The PDK used here is IHP SG13G2 with a modified .lib file: the timing, capacitance and power values were changed, while the .lef, .gds and wire RC files are unchanged. All results below are for the modified .lib, and differ from what the original PDK gives.

<file path="src/rtl/mips_lsu_pkg.sv">
// Shared types and helpers for the MIPS load/store unit: op and FSM encodings,
// big-endian byte reversal and request classification.
package mips_lsu_pkg;

  typedef enum logic [2:0] {
    OP_LW  = 3'd0,
    OP_LH  = 3'd1,
    OP_LHU = 3'd2,
    OP_LB  = 3'd3,
    OP_LBU = 3'd4,
    OP_SW  = 3'd5,
    OP_SH  = 3'd6,
    OP_SB  = 3'd7
  } lsu_op_e;

  typedef enum logic [2:0] {
    S_IDLE   = 3'd0,
    S_LOAD   = 3'd1,
    S_STORE  = 3'd2,
    S_RMW_RD = 3'd3,
    S_RMW_WR = 3'd4,
    S_RESP   = 3'd5
  } lsu_state_e;

  // RAM byte k sits in bits [8k+7:8k]; the CPU sees byte 0 as the MSB.
  function automatic logic [31:0] byte_rev(input logic [31:0] w);
    return {w[7:0], w[15:8], w[23:16], w[31:24]};
  endfunction

  function automatic logic is_load(input lsu_op_e op);
    return (op == OP_LW) || (op == OP_LH) || (op == OP_LHU) ||
           (op == OP_LB) || (op == OP_LBU);
  endfunction

  function automatic logic is_misaligned(input lsu_op_e op, input logic [1:0] off);
    case (op)
      OP_LW, OP_SW:         return off != 2'b00;
      OP_LH, OP_LHU, OP_SH: return off[0];
      default:              return 1'b0;
    endcase
  endfunction

endpackage

</file>
<file path="src/rtl/mips_lsu_lane.sv">
// Combinational lane logic: extracts/extends load data from a RAM word and
// builds the RAM word to write for stores (full word or merged byte/halfword).
import mips_lsu_pkg::*;

module mips_lsu_lane (
  input  lsu_op_e     op_i,
  input  logic [1:0]  offset_i,
  input  logic [31:0] load_word_i,
  input  logic [31:0] merge_word_i,
  input  logic [31:0] wdata_i,
  output logic [31:0] load_data_o,
  output logic [31:0] store_data_o
);

  logic [7:0]  byte_sel;
  logic [15:0] half_sel;
  logic [4:0]  byte_pos;
  logic [4:0]  half_pos;

  assign byte_pos = {offset_i, 3'b000};
  assign half_pos = {offset_i[1], 4'b0000};

  // Big-endian halfword: lower-addressed byte is the upper half.
  always_comb begin
    byte_sel = load_word_i[byte_pos +: 8];
    half_sel = {load_word_i[half_pos +: 8], load_word_i[(half_pos + 5'd8) +: 8]};
    case (op_i)
      OP_LW:   load_data_o = byte_rev(load_word_i);
      OP_LH:   load_data_o = {{16{half_sel[15]}}, half_sel};
      OP_LHU:  load_data_o = {16'h0000, half_sel};
      OP_LB:   load_data_o = {{24{byte_sel[7]}}, byte_sel};
      OP_LBU:  load_data_o = {24'h000000, byte_sel};
      default: load_data_o = '0;
    endcase
  end

  always_comb begin
    store_data_o = merge_word_i;
    case (op_i)
      OP_SW: store_data_o = byte_rev(wdata_i);
      OP_SH: begin
        store_data_o[half_pos +: 8]          = wdata_i[15:8];
        store_data_o[(half_pos + 5'd8) +: 8] = wdata_i[7:0];
      end
      OP_SB:   store_data_o[byte_pos +: 8] = wdata_i[7:0];
      default: store_data_o = merge_word_i;
    endcase
  end

endmodule

</file>
<file path="src/rtl/mips_load_store_unit.sv">
// MIPS load/store unit: accepts one op at a time, talks to a big-endian data
// RAM, uses read-modify-write for sub-word stores and reports misalignment.
import mips_lsu_pkg::*;

module mips_load_store_unit (
  input  logic        clk,
  input  logic        rst_n,
  input  logic        req_valid,
  output logic        req_ready,
  input  logic [2:0]  req_op,
  input  logic [31:0] req_addr,
  input  logic [31:0] req_wdata,
  output logic        resp_valid,
  output logic [31:0] resp_rdata,
  output logic        resp_err,
  output logic [31:0] data_address,
  output logic        data_read,
  output logic        data_write,
  output logic [31:0] data_writedata,
  input  logic [31:0] data_readdata
);

  lsu_state_e  state_q, state_d;
  lsu_op_e     op_q, op_d, req_op_e;
  logic [31:0] addr_q, addr_d;
  logic [31:0] wdata_q, wdata_d;
  logic [31:0] word_q, word_d;
  logic [31:0] rdata_q, rdata_d;
  logic        err_q, err_d;
  logic [31:0] load_data;
  logic [31:0] store_data;

  assign req_op_e = lsu_op_e'(req_op);

  mips_lsu_lane u_lane (
    .op_i         (op_q),
    .offset_i     (addr_q[1:0]),
    .load_word_i  (data_readdata),
    .merge_word_i (word_q),
    .wdata_i      (wdata_q),
    .load_data_o  (load_data),
    .store_data_o (store_data)
  );

  // Response registers load only on entry to RESP so they hold between responses.
  always_comb begin
    state_d = state_q;
    op_d    = op_q;
    addr_d  = addr_q;
    wdata_d = wdata_q;
    word_d  = word_q;
    rdata_d = rdata_q;
    err_d   = err_q;
    case (state_q)
      S_IDLE: begin
        if (req_valid) begin
          op_d    = req_op_e;
          addr_d  = req_addr;
          wdata_d = req_wdata;
          if (is_misaligned(req_op_e, req_addr[1:0])) begin
            rdata_d = '0;
            err_d   = 1'b1;
            state_d = S_RESP;
          end else if (is_load(req_op_e)) begin
            state_d = S_LOAD;
          end else if (req_op_e == OP_SW) begin
            state_d = S_STORE;
          end else begin
            state_d = S_RMW_RD;
          end
        end
      end
      S_LOAD: begin
        rdata_d = load_data;
        err_d   = 1'b0;
        state_d = S_RESP;
      end
      S_STORE, S_RMW_WR: begin
        rdata_d = '0;
        err_d   = 1'b0;
        state_d = S_RESP;
      end
      S_RMW_RD: begin
        word_d  = data_readdata;
        state_d = S_RMW_WR;
      end
      S_RESP:  state_d = S_IDLE;
      default: state_d = S_IDLE;
    endcase
  end

  always_ff @(posedge clk or negedge rst_n) begin
    if (!rst_n) begin
      state_q <= S_IDLE;
      op_q    <= OP_LW;
      addr_q  <= '0;
      wdata_q <= '0;
      word_q  <= '0;
      rdata_q <= '0;
      err_q   <= 1'b0;
    end else begin
      state_q <= state_d;
      op_q    <= op_d;
      addr_q  <= addr_d;
      wdata_q <= wdata_d;
      word_q  <= word_d;
      rdata_q <= rdata_d;
      err_q   <= err_d;
    end
  end

  assign req_ready      = (state_q == S_IDLE);
  assign resp_valid     = (state_q == S_RESP);
  assign resp_rdata     = rdata_q;
  assign resp_err       = err_q;
  assign data_address   = {addr_q[31:2], 2'b00};
  assign data_read      = (state_q == S_LOAD) || (state_q == S_RMW_RD);
  assign data_write     = (state_q == S_STORE) || (state_q == S_RMW_WR);
  assign data_writedata = data_write ? store_data : '0;

endmodule
</file>
<file path="config.mk">
export PLATFORM = ihp-sg13g2
export DESIGN_NAME = mips_load_store_unit
export DESIGN_NICKNAME = d
export VERILOG_FILES = /design/src/rtl/mips_lsu_pkg.sv /design/src/rtl/mips_lsu_lane.sv /design/src/rtl/mips_load_store_unit.sv
export SDC_FILE = /design/constraint.sdc
export NUM_CORES = 1
export LEC_CHECK = 0
export ABC_CLOCK_PERIOD_IN_PS = 3300
export BUFFER_PORTS_ARGS = -buffer_cell sg13g2_buf_2
export CAP_MARGIN = 10
export CORE_ASPECT_RATIO = 0.75
export CORE_MARGIN = 20
export CORE_UTILIZATION = 25
export DETAILED_ROUTE_END_ITERATION = 16
export LIB_FILES = /design/modified/sg13g2_stdcell_typ_1p20V_25C.lib
export PLACE_DENSITY_LB_ADDON = 0.3
export SLEW_MARGIN = 20
export SYNTH_ARGS = -nofsm -noshare
export SYNTH_HDL_FRONTEND = slang
export SYNTH_SLANG_ARGS = --single-unit
</file>
<file path="constraint.sdc">
create_clock -name clk -period 3.3 [get_ports clk]
set_input_delay 0.99 -clock clk [delete_from_list [all_inputs] [get_ports clk]]
set_output_delay 0.99 -clock clk [all_outputs]
set_load 0.005 [all_outputs]
</file>
<file path="ihp-sg13g2_excerpts/config.mk">
# From ihp-sg13g2/config.mk (excerpt)
# A value set with ?= is a default, which the design's own settings replace.
export DONT_USE_CELLS += \
sg13g2_lgcp_1 \
sg13g2_sighold \
sg13g2_slgcp_1 \
sg13g2_dfrbp_2
export MIN_ROUTING_LAYER    ?= Metal2
export MAX_ROUTING_LAYER    ?= Metal5
</file>
<file path="ihp-sg13g2_excerpts/tech.lef">
# From ihp-sg13g2/lef/sg13g2_tech.lef (excerpt)
LAYER Metal2
  TYPE ROUTING ;
  DIRECTION VERTICAL ;
  PITCH 0.48 ;
  WIDTH 0.20 ;
END Metal2
LAYER Metal3
  TYPE ROUTING ;
  DIRECTION HORIZONTAL ;
  PITCH 0.42 ;
  WIDTH 0.20 ;
END Metal3
LAYER Metal4
  TYPE ROUTING ;
  DIRECTION VERTICAL ;
  PITCH 0.48 ;
  WIDTH 0.20 ;
END Metal4
LAYER Metal5
  TYPE ROUTING ;
  DIRECTION HORIZONTAL ;
  PITCH 0.42 ;
  WIDTH 0.20 ;
END Metal5
# From ihp-sg13g2/lef/sg13g2_stdcell.lef (excerpt)
SITE CoreSite
  CLASS CORE ;
  SIZE 0.48 BY 3.78 ;
END CoreSite
</file>
<file path="ihp-sg13g2_excerpts/setRC.tcl">
# From ihp-sg13g2/setRC.tcl (excerpt)
# kohm/um and pF/um, for estimates until the routed wires are extracted.
set_layer_rc -layer Metal2 -resistance 2.53519E-03 -capacitance 1.69121E-04
set_layer_rc -layer Metal3 -resistance 1.54329E-03 -capacitance 1.82832E-04
set_layer_rc -layer Metal4 -resistance 6.31424E-04 -capacitance 1.66454E-04
set_layer_rc -layer Metal5 -resistance 6.84051E-04 -capacitance 8.57431E-05
set_wire_rc -signal -resistance 2.07259E-03 -capacitance 1.73072E-04
set_wire_rc -clock -resistance 2.48603E-03 -capacitance 1.44812E-04
</file>
<file path="ihp-sg13g2_excerpts/modified/cells.lib">
/* modified .lib (not the original values) */
/* An excerpt, not the whole library; the values are the modified ones that the flow read. It holds,
   for a selection of cell families, the type with the most instances after synthesis. It also
   covers part of the worst setup path after synthesis. Some of that path's arcs have their delay
   table, with only the index points near the path's slews and loads. Of an arc's conditions, only
   those that set its delay on the path are kept. The other tables are samples, cut to their first
   index points. Everything else is left out. */
/* /design/modified/sg13g2_stdcell_typ_1p20V_25C.lib (modified) */
library (sg13g2_stdcell_typ_1p20V_25C) {
  delay_model : table_lookup;
  capacitive_load_unit (1,pf);
  leakage_power_unit : "1pW";
  time_unit : "1ns";
  voltage_unit : "1V";
  input_threshold_pct_fall : 50;
  input_threshold_pct_rise : 50;
  nom_voltage : 1.2;
  output_threshold_pct_fall : 50;
  output_threshold_pct_rise : 50;
  slew_lower_threshold_pct_fall : 20;
  slew_lower_threshold_pct_rise : 20;
  slew_upper_threshold_pct_fall : 80;
  slew_upper_threshold_pct_rise : 80;
  power_lut_template (POWER_7x7ds1) {
    variable_1 : input_transition_time;
    variable_2 : total_output_net_capacitance;
  }
  lu_table_template (TIMING_DELAY_7x7ds1) {
    variable_1 : input_net_transition;
    variable_2 : total_output_net_capacitance;
  }
  power_lut_template (passive_POWER_7x1ds1) {
    variable_1 : input_transition_time;
  }
  cell (sg13g2_a21oi_1) {
    area : 9.072;
    cell_leakage_power : 46.9356;
    pin (Y) {
      direction : "output";
      function : "!((A1*A2)+B1)";
      timing () {
        related_pin : "A2";
        timing_sense : negative_unate;
        timing_type : combinational;
        cell_rise (TIMING_DELAY_7x7ds1) {
          index_1 ("0.0966, 0.174");
          index_2 ("0.001, 0.0234, 0.039");
          values ( \
            "0.139649, 0.36899, 0.52101", \
            "0.168228, 0.41576, 0.569243" \
          );
        }
      }
    }
    pin (A1) {
      direction : "input";
      capacitance : 0.0030742;
    }
    pin (A2) {
      direction : "input";
      capacitance : 0.00311048;
    }
    pin (B1) {
      direction : "input";
      capacitance : 0.00293586;
    }
  }
  cell (sg13g2_a22oi_1) {
    area : 10.8486;
    pin (Y) {
      direction : "output";
      function : "!((A1*A2)+(B1*B2))";
      timing () {
        related_pin : "A2";
        timing_sense : negative_unate;
        timing_type : combinational;
        when : "(A1 * B1)";
        cell_fall (TIMING_DELAY_7x7ds1) {
          index_1 ("0.174, 0.3294");
          index_2 ("0.001, 0.0234");
          values ( \
            "0.166503, 0.358418", \
            "0.215808, 0.449155" \
          );
        }
      }
    }
    pin (A1) {
      direction : "input";
      capacitance : 0.00316568;
    }
    pin (A2) {
      direction : "input";
      capacitance : 0.0031576;
    }
    pin (B1) {
      direction : "input";
      capacitance : 0.00309863;
    }
    pin (B2) {
      direction : "input";
      capacitance : 0.0030757;
    }
  }
  cell (sg13g2_and2_1) {
    area : 9.072;
    cell_leakage_power : 61.9245;
    pin (X) {
      direction : "output";
      function : "(A*B)";
      timing () {
        related_pin : "A";
        timing_sense : positive_unate;
        timing_type : combinational;
        cell_rise (TIMING_DELAY_7x7ds1) {
          index_1 ("0.0186, 0.0966, 0.174");
          index_2 ("0.001, 0.0234");
          values ( \
            "0.0729272, 0.14859", \
            "0.108336, 0.18507", \
            "0.131572, 0.209215" \
          );
        }
      }
    }
    pin (A) {
      direction : "input";
      capacitance : 0.00361044;
    }
    pin (B) {
      direction : "input";
      capacitance : 0.00360129;
    }
  }
  cell (sg13g2_buf_1) {
    area : 7.2576;
    cell_leakage_power : 69.4997;
    pin (X) {
      direction : "output";
      function : "A";
    }
    pin (A) {
      direction : "input";
      capacitance : 0.00301031;
    }
  }
  cell (sg13g2_buf_16) {
    area : 45.36;
    pin (X) {
      direction : "output";
      function : "A";
      timing () {
        related_pin : "A";
        timing_sense : positive_unate;
        timing_type : combinational;
        cell_rise (TIMING_DELAY_7x7ds1) {
          index_1 ("0.174, 0.3294");
          index_2 ("0.001, 0.3744, 0.624");
          values ( \
            "0.123927, 0.204968, 0.25093", \
            "0.161209, 0.24672, 0.292312" \
          );
        }
      }
    }
    pin (A) {
      direction : "input";
      capacitance : 0.0226764;
    }
  }
  cell (sg13g2_dfrbpq_1) {
    area : 48.9888;
    cell_leakage_power : 219.522;
    pin (Q) {
      direction : "output";
      function : "IQ";
      timing () {
        related_pin : "CLK";
        timing_sense : non_unate;
        timing_type : rising_edge;
        cell_rise (TIMING_DELAY_7x7ds1) {
          index_1 ("0.0186, 0.0966");
          index_2 ("0.0234, 0.039, 0.0648");
          values ( \
            "0.338981, 0.405254, 0.515215", \
            "0.397344, 0.463795, 0.573208" \
          );
        }
      }
    }
    pin (CLK) {
      direction : "input";
      capacitance : 0.0034344;
      internal_power () {
        rise_power (passive_POWER_7x1ds1) {
          index_1 ("0.0186, 0.0966, 0.174");
          values ( \
            "0.0162388, 0.0156709, 0.0157097" \
          );
        }
      }
    }
    pin (D) {
      direction : "input";
      capacitance : 0.00176033;
    }
    pin (RESET_B) {
      direction : "input";
      capacitance : 0.00630746;
    }
    ff (IQ,IQN) {
      clear : "RESET_B'";
      clocked_on : "CLK";
      next_state : "D";
    }
  }
  cell (sg13g2_inv_1) {
    area : 5.4432;
    cell_leakage_power : 27.7214;
    pin (Y) {
      direction : "output";
      function : "!(A)";
      timing () {
        related_pin : "A";
        timing_sense : negative_unate;
        timing_type : combinational;
        cell_rise (TIMING_DELAY_7x7ds1) {
          index_1 ("0.0186, 0.0966");
          index_2 ("0.001, 0.0234");
          values ( \
            "0.0242663, 0.100178", \
            "0.0470034, 0.150307" \
          );
        }
      }
    }
    pin (A) {
      direction : "input";
      capacitance : 0.00306817;
    }
  }
  cell (sg13g2_mux2_1) {
    area : 18.144;
    cell_leakage_power : 177.364;
    pin (X) {
      direction : "output";
      function : "(!S*A0)+(S*A1)";
      timing () {
        related_pin : "S";
        timing_sense : negative_unate;
        timing_type : combinational;
        when : "(A0 * !A1)";
        cell_fall (TIMING_DELAY_7x7ds1) {
          index_1 ("0.0186, 0.0966, 0.174");
          index_2 ("0.001, 0.0234");
          values ( \
            "0.225929, 0.333635", \
            "0.280347, 0.387935", \
            "0.315024, 0.422419" \
          );
        }
      }
      internal_power () {
        related_pin : "S";
        rise_power (POWER_7x7ds1) {
          index_1 ("0.0186, 0.0966, 0.174");
          index_2 ("0.001, 0.0234, 0.039");
          values ( \
            "0.010166, 0.0105923, 0.0106231", \
            "0.0100637, 0.0104683, 0.0105337", \
            "0.0100287, 0.0103541, 0.0104231" \
          );
        }
      }
    }
    pin (A0) {
      direction : "input";
      capacitance : 0.00289177;
    }
    pin (A1) {
      direction : "input";
      capacitance : 0.00299999;
    }
    pin (S) {
      direction : "input";
      capacitance : 0.00525232;
    }
  }
  cell (sg13g2_nand2_1) {
    area : 7.2576;
    cell_leakage_power : 47.1224;
    pin (Y) {
      direction : "output";
      function : "!(A*B)";
      timing () {
        related_pin : "A";
        timing_sense : negative_unate;
        timing_type : combinational;
        cell_rise (TIMING_DELAY_7x7ds1) {
          index_1 ("0.0186, 0.0966, 0.174");
          index_2 ("0.001, 0.0234");
          values ( \
            "0.0231724, 0.0885975", \
            "0.0445797, 0.132103", \
            "0.0552629, 0.166574" \
          );
        }
      }
      internal_power () {
        related_pin : "B";
        rise_power (POWER_7x7ds1) {
          index_1 ("0.0186, 0.0966, 0.174");
          index_2 ("0.001, 0.0234, 0.039");
          values ( \
            "0.00276214, 0.00297105, 0.0029361", \
            "0.00254612, 0.00277829, 0.00278565", \
            "0.00271086, 0.00269097, 0.00274352" \
          );
        }
      }
    }
    pin (A) {
      direction : "input";
      capacitance : 0.00349198;
    }
    pin (B) {
      direction : "input";
      capacitance : 0.00360353;
    }
  }
  cell (sg13g2_nor2_1) {
    area : 7.2576;
    cell_leakage_power : 63.0219;
    pin (Y) {
      direction : "output";
      function : "!(A+B)";
      timing () {
        related_pin : "B";
        timing_sense : negative_unate;
        timing_type : combinational;
        cell_rise (TIMING_DELAY_7x7ds1) {
          index_1 ("0.0186, 0.0966");
          index_2 ("0.0234, 0.039, 0.0648");
          values ( \
            "0.21657, 0.33279, 0.523976", \
            "0.262113, 0.378461, 0.570384" \
          );
        }
      }
    }
    pin (A) {
      direction : "input";
      capacitance : 0.00383126;
    }
    pin (B) {
      direction : "input";
      capacitance : 0.00367802;
    }
  }
  cell (sg13g2_o21ai_1) {
    area : 9.072;
    cell_leakage_power : 70.9184;
    pin (Y) {
      direction : "output";
      function : "!((A1+A2)*B1)";
      timing () {
        related_pin : "A1";
        timing_sense : negative_unate;
        timing_type : combinational;
        cell_rise (TIMING_DELAY_7x7ds1) {
          index_1 ("0.0186, 0.0966, 0.174");
          index_2 ("0.001, 0.0234, 0.039");
          values ( \
            "0.0634994, 0.212446, 0.314435", \
            "0.0905809, 0.24323, 0.345488", \
            "0.10819, 0.269577, 0.372209" \
          );
        }
      }
    }
    pin (A1) {
      direction : "input";
      capacitance : 0.00313554;
    }
    pin (A2) {
      direction : "input";
      capacitance : 0.00310676;
    }
    pin (B1) {
      direction : "input";
      capacitance : 0.00298496;
    }
  }
  cell (sg13g2_or2_1) {
    area : 9.072;
    cell_leakage_power : 88.4691;
    pin (X) {
      direction : "output";
      function : "(A+B)";
      timing () {
        related_pin : "A";
        timing_sense : positive_unate;
        timing_type : combinational;
        cell_rise (TIMING_DELAY_7x7ds1) {
          index_1 ("0.0186, 0.0966, 0.174");
          index_2 ("0.001, 0.0234, 0.039");
          values ( \
            "0.0806044, 0.174948, 0.237057", \
            "0.133748, 0.22884, 0.291025", \
            "0.168021, 0.264356, 0.326482" \
          );
        }
      }
    }
    pin (A) {
      direction : "input";
      capacitance : 0.00306125;
    }
    pin (B) {
      direction : "input";
      capacitance : 0.00284843;
    }
  }
  cell (sg13g2_tielo) {
    area : 7.2576;
    cell_leakage_power : 38.7582;
    pin (L_LO) {
      direction : "output";
      function : "0";
    }
  }
}
</file>
Results with the modified .lib:
Word level (Yosys, flattened, before mapping):

Cells that the tools add are included.

* shifts and indexed selects: 9
* reduce and logical (&&, ||, !) cells: 19
* add/sub/neg operators: 4
* eq/ne operators: 20
* multiplexer cells: 20

Operator list (number)
* one-hot mux 32 bit (3 select lines): 2
* one-hot mux 32 bit (5 select lines): 1
* bitwise mux 32 bit: 3
* 2-to-1 mux 32 bit: 3
* variable shift 8 x 7 -> 32 bit, first input constant: 3
* indexed part select 32 x 6 -> 8 bit: 3
* indexed part select 8 x 7 -> 32 bit: 3
* equality test 3 bit, second input constant: 9
* negation 5 -> 7 bit: 3
* equality test 3 x 2 -> 1 bit, second input constant: 6
* equality test 3 x 1 -> 1 bit, second input constant: 3
* logical NOT 3 bit: 3
* one-hot mux 3 bit (3 select lines): 1
* logical OR 1 bit: 6
* 2-to-1 mux 3 bit: 2
* AND reduction 3 bit: 2
* OR reduction 3 bit: 2
* adder 5 x 4 -> 5 bit, second input constant: 1
* 2-to-1 mux 1 bit: 5
* one-hot mux 1 bit (2 select lines): 2
* nonzero test 2 bit: 2
* OR reduction 2 bit: 2
* nonzero test 3 bit: 1
* 2-to-1 mux 2 bit: 1
* other kinds (3): 3

* input port bits: 102
* register bits after elaboration: 135
* word-level logic and storage cells: 79

Logic depth before layout (Yosys ltp):

* word-level depth: 9
* gate-level depth with buffers: 8
* mapped depth without buffers: 5

Cells and area by module:

Synthesis repeated with hierarchy kept, for this count alone.

* cell total of the unflattened synthesis: 890
* area total of the unflattened synthesis: 14487.0 um^2

By module, submodules not included
* mips_load_store_unit: area each 11965.9 um^2, instances 1, cells each 639
* mips_lsu_lane: area each 2521.0 um^2, instances 1, cells each 251

Worst setup path after synthesis:

OpenSTA, ideal clock, no wires.

* kind: register -> output
* start point: reg op_q[0]
* end point: out data_writedata[16]
* data arrival time: 1442 ps
* required time: 2310 ps
* path slack: 868 ps
* cell stages (with the launch flop): 6
* path through: dfrbpq_1 > buf_16 > mux2_1 > nor2_1 > a22oi_1 > a21oi_1

* word-level cells in the longest chain between the ends: 3
* elaborated cells on any way between the ends: 5

RTL lines
* start, declared: RTL line mips_load_store_unit.sv:24 `lsu_op_e op_q, op_d, req_op_e;`
* start signal, assigned: RTL line mips_load_store_unit.sv:103 `op_q <= op_d;`
* equality test 3 bit: RTL line mips_lsu_lane.sv:39 `case (op_i)`
* one-hot mux 32 bit (3 select lines) (*): RTL line mips_lsu_lane.sv:39
* 2-to-1 mux 32 bit (*): RTL line mips_load_store_unit.sv:119 `assign data_writedata = data_write ? store_data : '0;`
* end, declared: RTL line mips_load_store_unit.sv:19 `output logic [31:0] data_writedata,`

Mark *: on every way between the ends. The rest lies on a longest branch, timed or not.

Worst setup path in the final report:

* start point: reg op_q[0]
* end point: out data_writedata[13]

Same word-level chain as after synthesis.

Use of the excerpt's cells after synthesis:

Cells by type
* dfrbpq_1: number 135, area 6613.5 um^2
* mux2_1: number 85, area 1542.2 um^2
* nand2_1: number 83, area 602.4 um^2
* o21ai_1: number 61, area 553.4 um^2
* buf_1: number 59, area 428.2 um^2
* a21oi_1: number 58, area 526.2 um^2
* a22oi_1: number 34, area 368.9 um^2
* inv_1: number 21, area 114.3 um^2
* and2_1: number 17, area 154.2 um^2
* nor2_1: number 11, area 79.8 um^2
* buf_16: number 2, area 90.7 um^2
* or2_1: number 1, area 9.1 um^2
* tielo: number 1, area 7.3 um^2
* types not in the excerpt (20): number 114, area 1402.5 um^2
* all cells: number 682, area 12492.7 um^2

Worst setup path after synthesis, arc by arc:

OpenSTA, ideal clock, no wires.

* kind: register -> output
* clock arrival at the launching flip-flop: 0.0000 ns

Arcs
* dfrbpq_1: pins CLK -> Q, edges rise -> rise, input slew 0.0000 ns, load capacitance 0.0337 pF, cell delay 0.3686 ns, output arrival 0.3686 ns
* buf_16: pins A -> X, edges rise -> rise, input slew 0.2207 ns, load capacitance 0.0444 pF, cell delay 0.1447 ns, output arrival 0.5134 ns
* mux2_1: pins S -> X, edges rise -> fall, input slew 0.0360 ns, load capacitance 0.0036 pF, cell delay 0.2505 ns, output arrival 0.7639 ns
* nor2_1: pins B -> Y, edges fall -> rise, input slew 0.0611 ns, load capacitance 0.0257 pF, cell delay 0.2584 ns, output arrival 1.0223 ns
* a22oi_1: pins A2 -> Y, edges rise -> fall, input slew 0.2923 ns, load capacitance 0.0031 pF, cell delay 0.2246 ns, output arrival 1.2469 ns
* a21oi_1: pins A2 -> Y, edges fall -> rise, input slew 0.1322 ns, load capacitance 0.0050 pF, cell delay 0.1953 ns, output arrival 1.4422 ns

* data arrival time: 1.4422 ns
* required time: 2.3100 ns
* path slack: 0.8678 ns

Results with the modified .lib:
==> metrics.txt <==
status=complete, but fails checks; violated checks=max-fanout violations; WL final=35.4 mm; endpoints failing setup=0; Pleak=1410 nW; die area=69600 sq um; core area=48700 sq um; Post-Synthesis Cells=682; max-fanout violation count=1; Max Slew Vio Count=0; CTS Sinks=135; ys flop type=dfrbpq_1; Rel. slew slack=82.3%; worst min path class=register to register; I/O Pins=203; CP Data Arrival Time=2.20 ns; pre-CTS worst setup slack=0.365 ns; Clock power frac=25.4%; Initial DRC Count=304; Max Freq=0.314 GHz; TritonCTS Buffers=49; antenna violations before repair=0; Tapcells=0; xor and xnor area share after synthesis=0%; CP endpoint kind=output port; Gate power share=25.0%; number of diodes=0; Post-Syn Area per Cell=18.3 sq um; Post-CTS Hold Buffers=0; later-pin clock latency in the skew report=0.45 ns; Row Count=50; PortBufs=200; Net Sw Frac=22.9%; Tcrit/Tclk final=96.6%; # nets final=1045; Critical Path Start Type=register; Tightest Pin Transition=0.444 ns; WP data required=2.31 ns; Pint=8.03 mW; post-synthesis mux area share=12.8%; Synth warnings=1; fin cells=948; Initial Util=25.6%; RSZ-0062 raised after global routing=yes; gpl congestion=0.570; largest net degree at the start of global routing=17; Clock Skew=0.00820 ns; Bufs on Longest Clock Path=3; average wire per standard cell=37.4 um; vias per cell=6.07; slack of the critical path=0.111 ns; share of cells above drive strength 1=31.9%; Net Sw Power=2.38 mW; Overflow after GRT=0; area leader, netlist=dfrbpq_1; Final Util=32.6%; Simple-Gate Fraction of Synth Area=10.5%; Power Total=10.4 mW; area grow syn2layout=27.1%; Max Cap Viol=0; mapped cell area=12500 sq um; Sequential Power Share=49.6%; fin crit period=3.19 ns; most frequent cell after synthesis=dfrbpq_1; Cells after DPL=886; DIE WIDTH=298 um; most frequent cells after synthesis=dfrbpq_1, mux2_1, nand2_1; gr usage total=6.64%; CTS tree=done; first-pass GRT wire length=50.5 mm; Yosys top cell area share=52.9%; Power per Cell Area=655 nW/um^2; Root Buffer=buf_8; HPWL after DPL=28.9 mm; WS Path Type=register to output port; vias in the first global route=6346; largest family of logic cells by synthesized area=compound AO/OA/AOI/OAI gates; Area contributors post-synth=dfrbpq_1, mux2_1, nand2_1; post-synthesis sequential area ratio=52.9%; Die Ht=234 um; Synth cell types=33; post-route ant nets=0; DR vias=5751; final hold vios=0; drt first pass iters=4; Reg clk slew, reported paths=0.03 ns; DRC=0; Compound-Gate Fraction of Synth Area=16.7%; Peak VDD IR=6.85 mV; post-synthesis register bit count=135; H-tree depth=5; worst-path fanout max=8
[critical path, stage by stage (launching register included)]
cell and delay [ns]:
dfrbpq_1 0.41, nand2_1 0.23, nor2_2 0.24, buf_1 0.23, a22oi_1 0.21, a21oi_1 0.28, buf_2 0.15
[state kept, by name, indices dropped and copies added (netlist names)]
name        count
op_q            3
state_q         3
resp_err        1
resp_rdata     32
addr_q         32
word_q         32
wdata_q        32
[through the flow]
stage                     cell area, sq um  hold slack [ns]  TNS, ns
after detailed placement             14200            0.396        0
after floorplan                      12500            0.376        0
after global placement               14200            0.394        0
after global routing                 15900            0.430  -0.0119
after CTS                            15800            0.410        0
final                                15900            0.406        0
[power by group through the flow]
stage	Combinational (mW)	Clock, mW	Sequential [mW]
after global routing	2.86	2.75	5.24
final	2.60	2.64	5.16
after CTS	2.60	2.66	5.18
after global placement	2.57	0	5.20
after floorplan	1.73	0	5.05
after detailed placement	2.57	0	5.20
[cell usage in the layout, fill, tap and decap left out]
master / Yosys / final
buf_4: 8 / 3
buf_16: 2 / 16
nand2b_1: 9 / 9
and2_1: 17 / 17
and3_1: 2 / 1
mux2_1: 85 / 85
a21o_2: 0 / 2
nor3_1: 3 / 3
buf_1: 59 / 78
a221oi_1: 8 / 8
dfrbpq_1: 135 / 134
dfrbpq_2: 0 / 1
a22oi_1: 34 / 34
nor2_2: 4 / 5
nor2b_2: 1 / 2
mux2_2: 1 / 1
tielo: 1 / 2
nand4_1: 1 / 1
nand3b_1: 2 / 2
inv_1: 21 / 21
nand2_2: 1 / 1
nor2_1: 11 / 10
nand2_1: 83 / 83
nand3_1: 11 / 11
mux4_1: 1 / 1
nor4_2: 2 / 2
nor3_2: 1 / 1
a21oi_1: 58 / 54
or2_2: 0 / 1
nor2b_1: 8 / 7
buf_2: 11 / 214
o21ai_1: 61 / 61
and3_2: 0 / 1
a21oi_2: 13 / 17
buf_8: 1 / 35
a21o_1: 26 / 24
[path summary, 6_finish.rpt]
check	start	endpoint	slack (ns)	cells past startpoint
worst max register to register	addr_q[1]$_DFFE_PN0P_	resp_rdata[28]$_DFFE_PN0P_	0.81	8
worst min register to register	word_q[3]$_DFFE_PN0P_	word_q[3]$_DFFE_PN0P_	0.41	2
min in group asynchronous	rst_n	wdata_q[1]$_DFFE_PN0P_	0.86	1
max in group asynchronous	rst_n	resp_rdata[4]$_DFFE_PN0P_	1.58	4
worst max-delay path	op_q[0]$_DFFE_PN0P_	data_writedata[13]	0.11	6
worst min-delay path	word_q[3]$_DFFE_PN0P_	word_q[3]$_DFFE_PN0P_	0.41	2
[routing by layer]
layer	vias up	GRT usage (%)	routed length, um
Metal2	2654	14.0	16500
Metal5	-	0	2
Metal3	92	12.6	18500
Metal1	3003	-	-
Metal4	2	0	394
[logic make-up after synthesis]
| group | count (synthesis) |
|---|---|
| AO/OA/AOI/OAI | 200 |
| buffers and inverters | 102 |
| flip-flops | 135 |
| multiplexers | 87 |
| other | 1 |
| AND/OR/NAND/NOR | 157 |
[area by class of cell]
type / count / area [sq um]
fill: 3248 / 32800
sequential: 135 / 6620
multi-input combinational: 444 / 5030
timing repair buffer: 290 / 2530
clock buffer: 56 / 1570
inverter: 21 / 114
tie: 2 / 14.5
[timing repair]
item / in CTS / in global routing
pin swaps: 1 / 4
endpoints found under the setup margin: 15 / 21
gates resized for setup: 4 / 7
setup buffers: 1 / 5
Note: power is estimated with default switching activity, not from simulation.
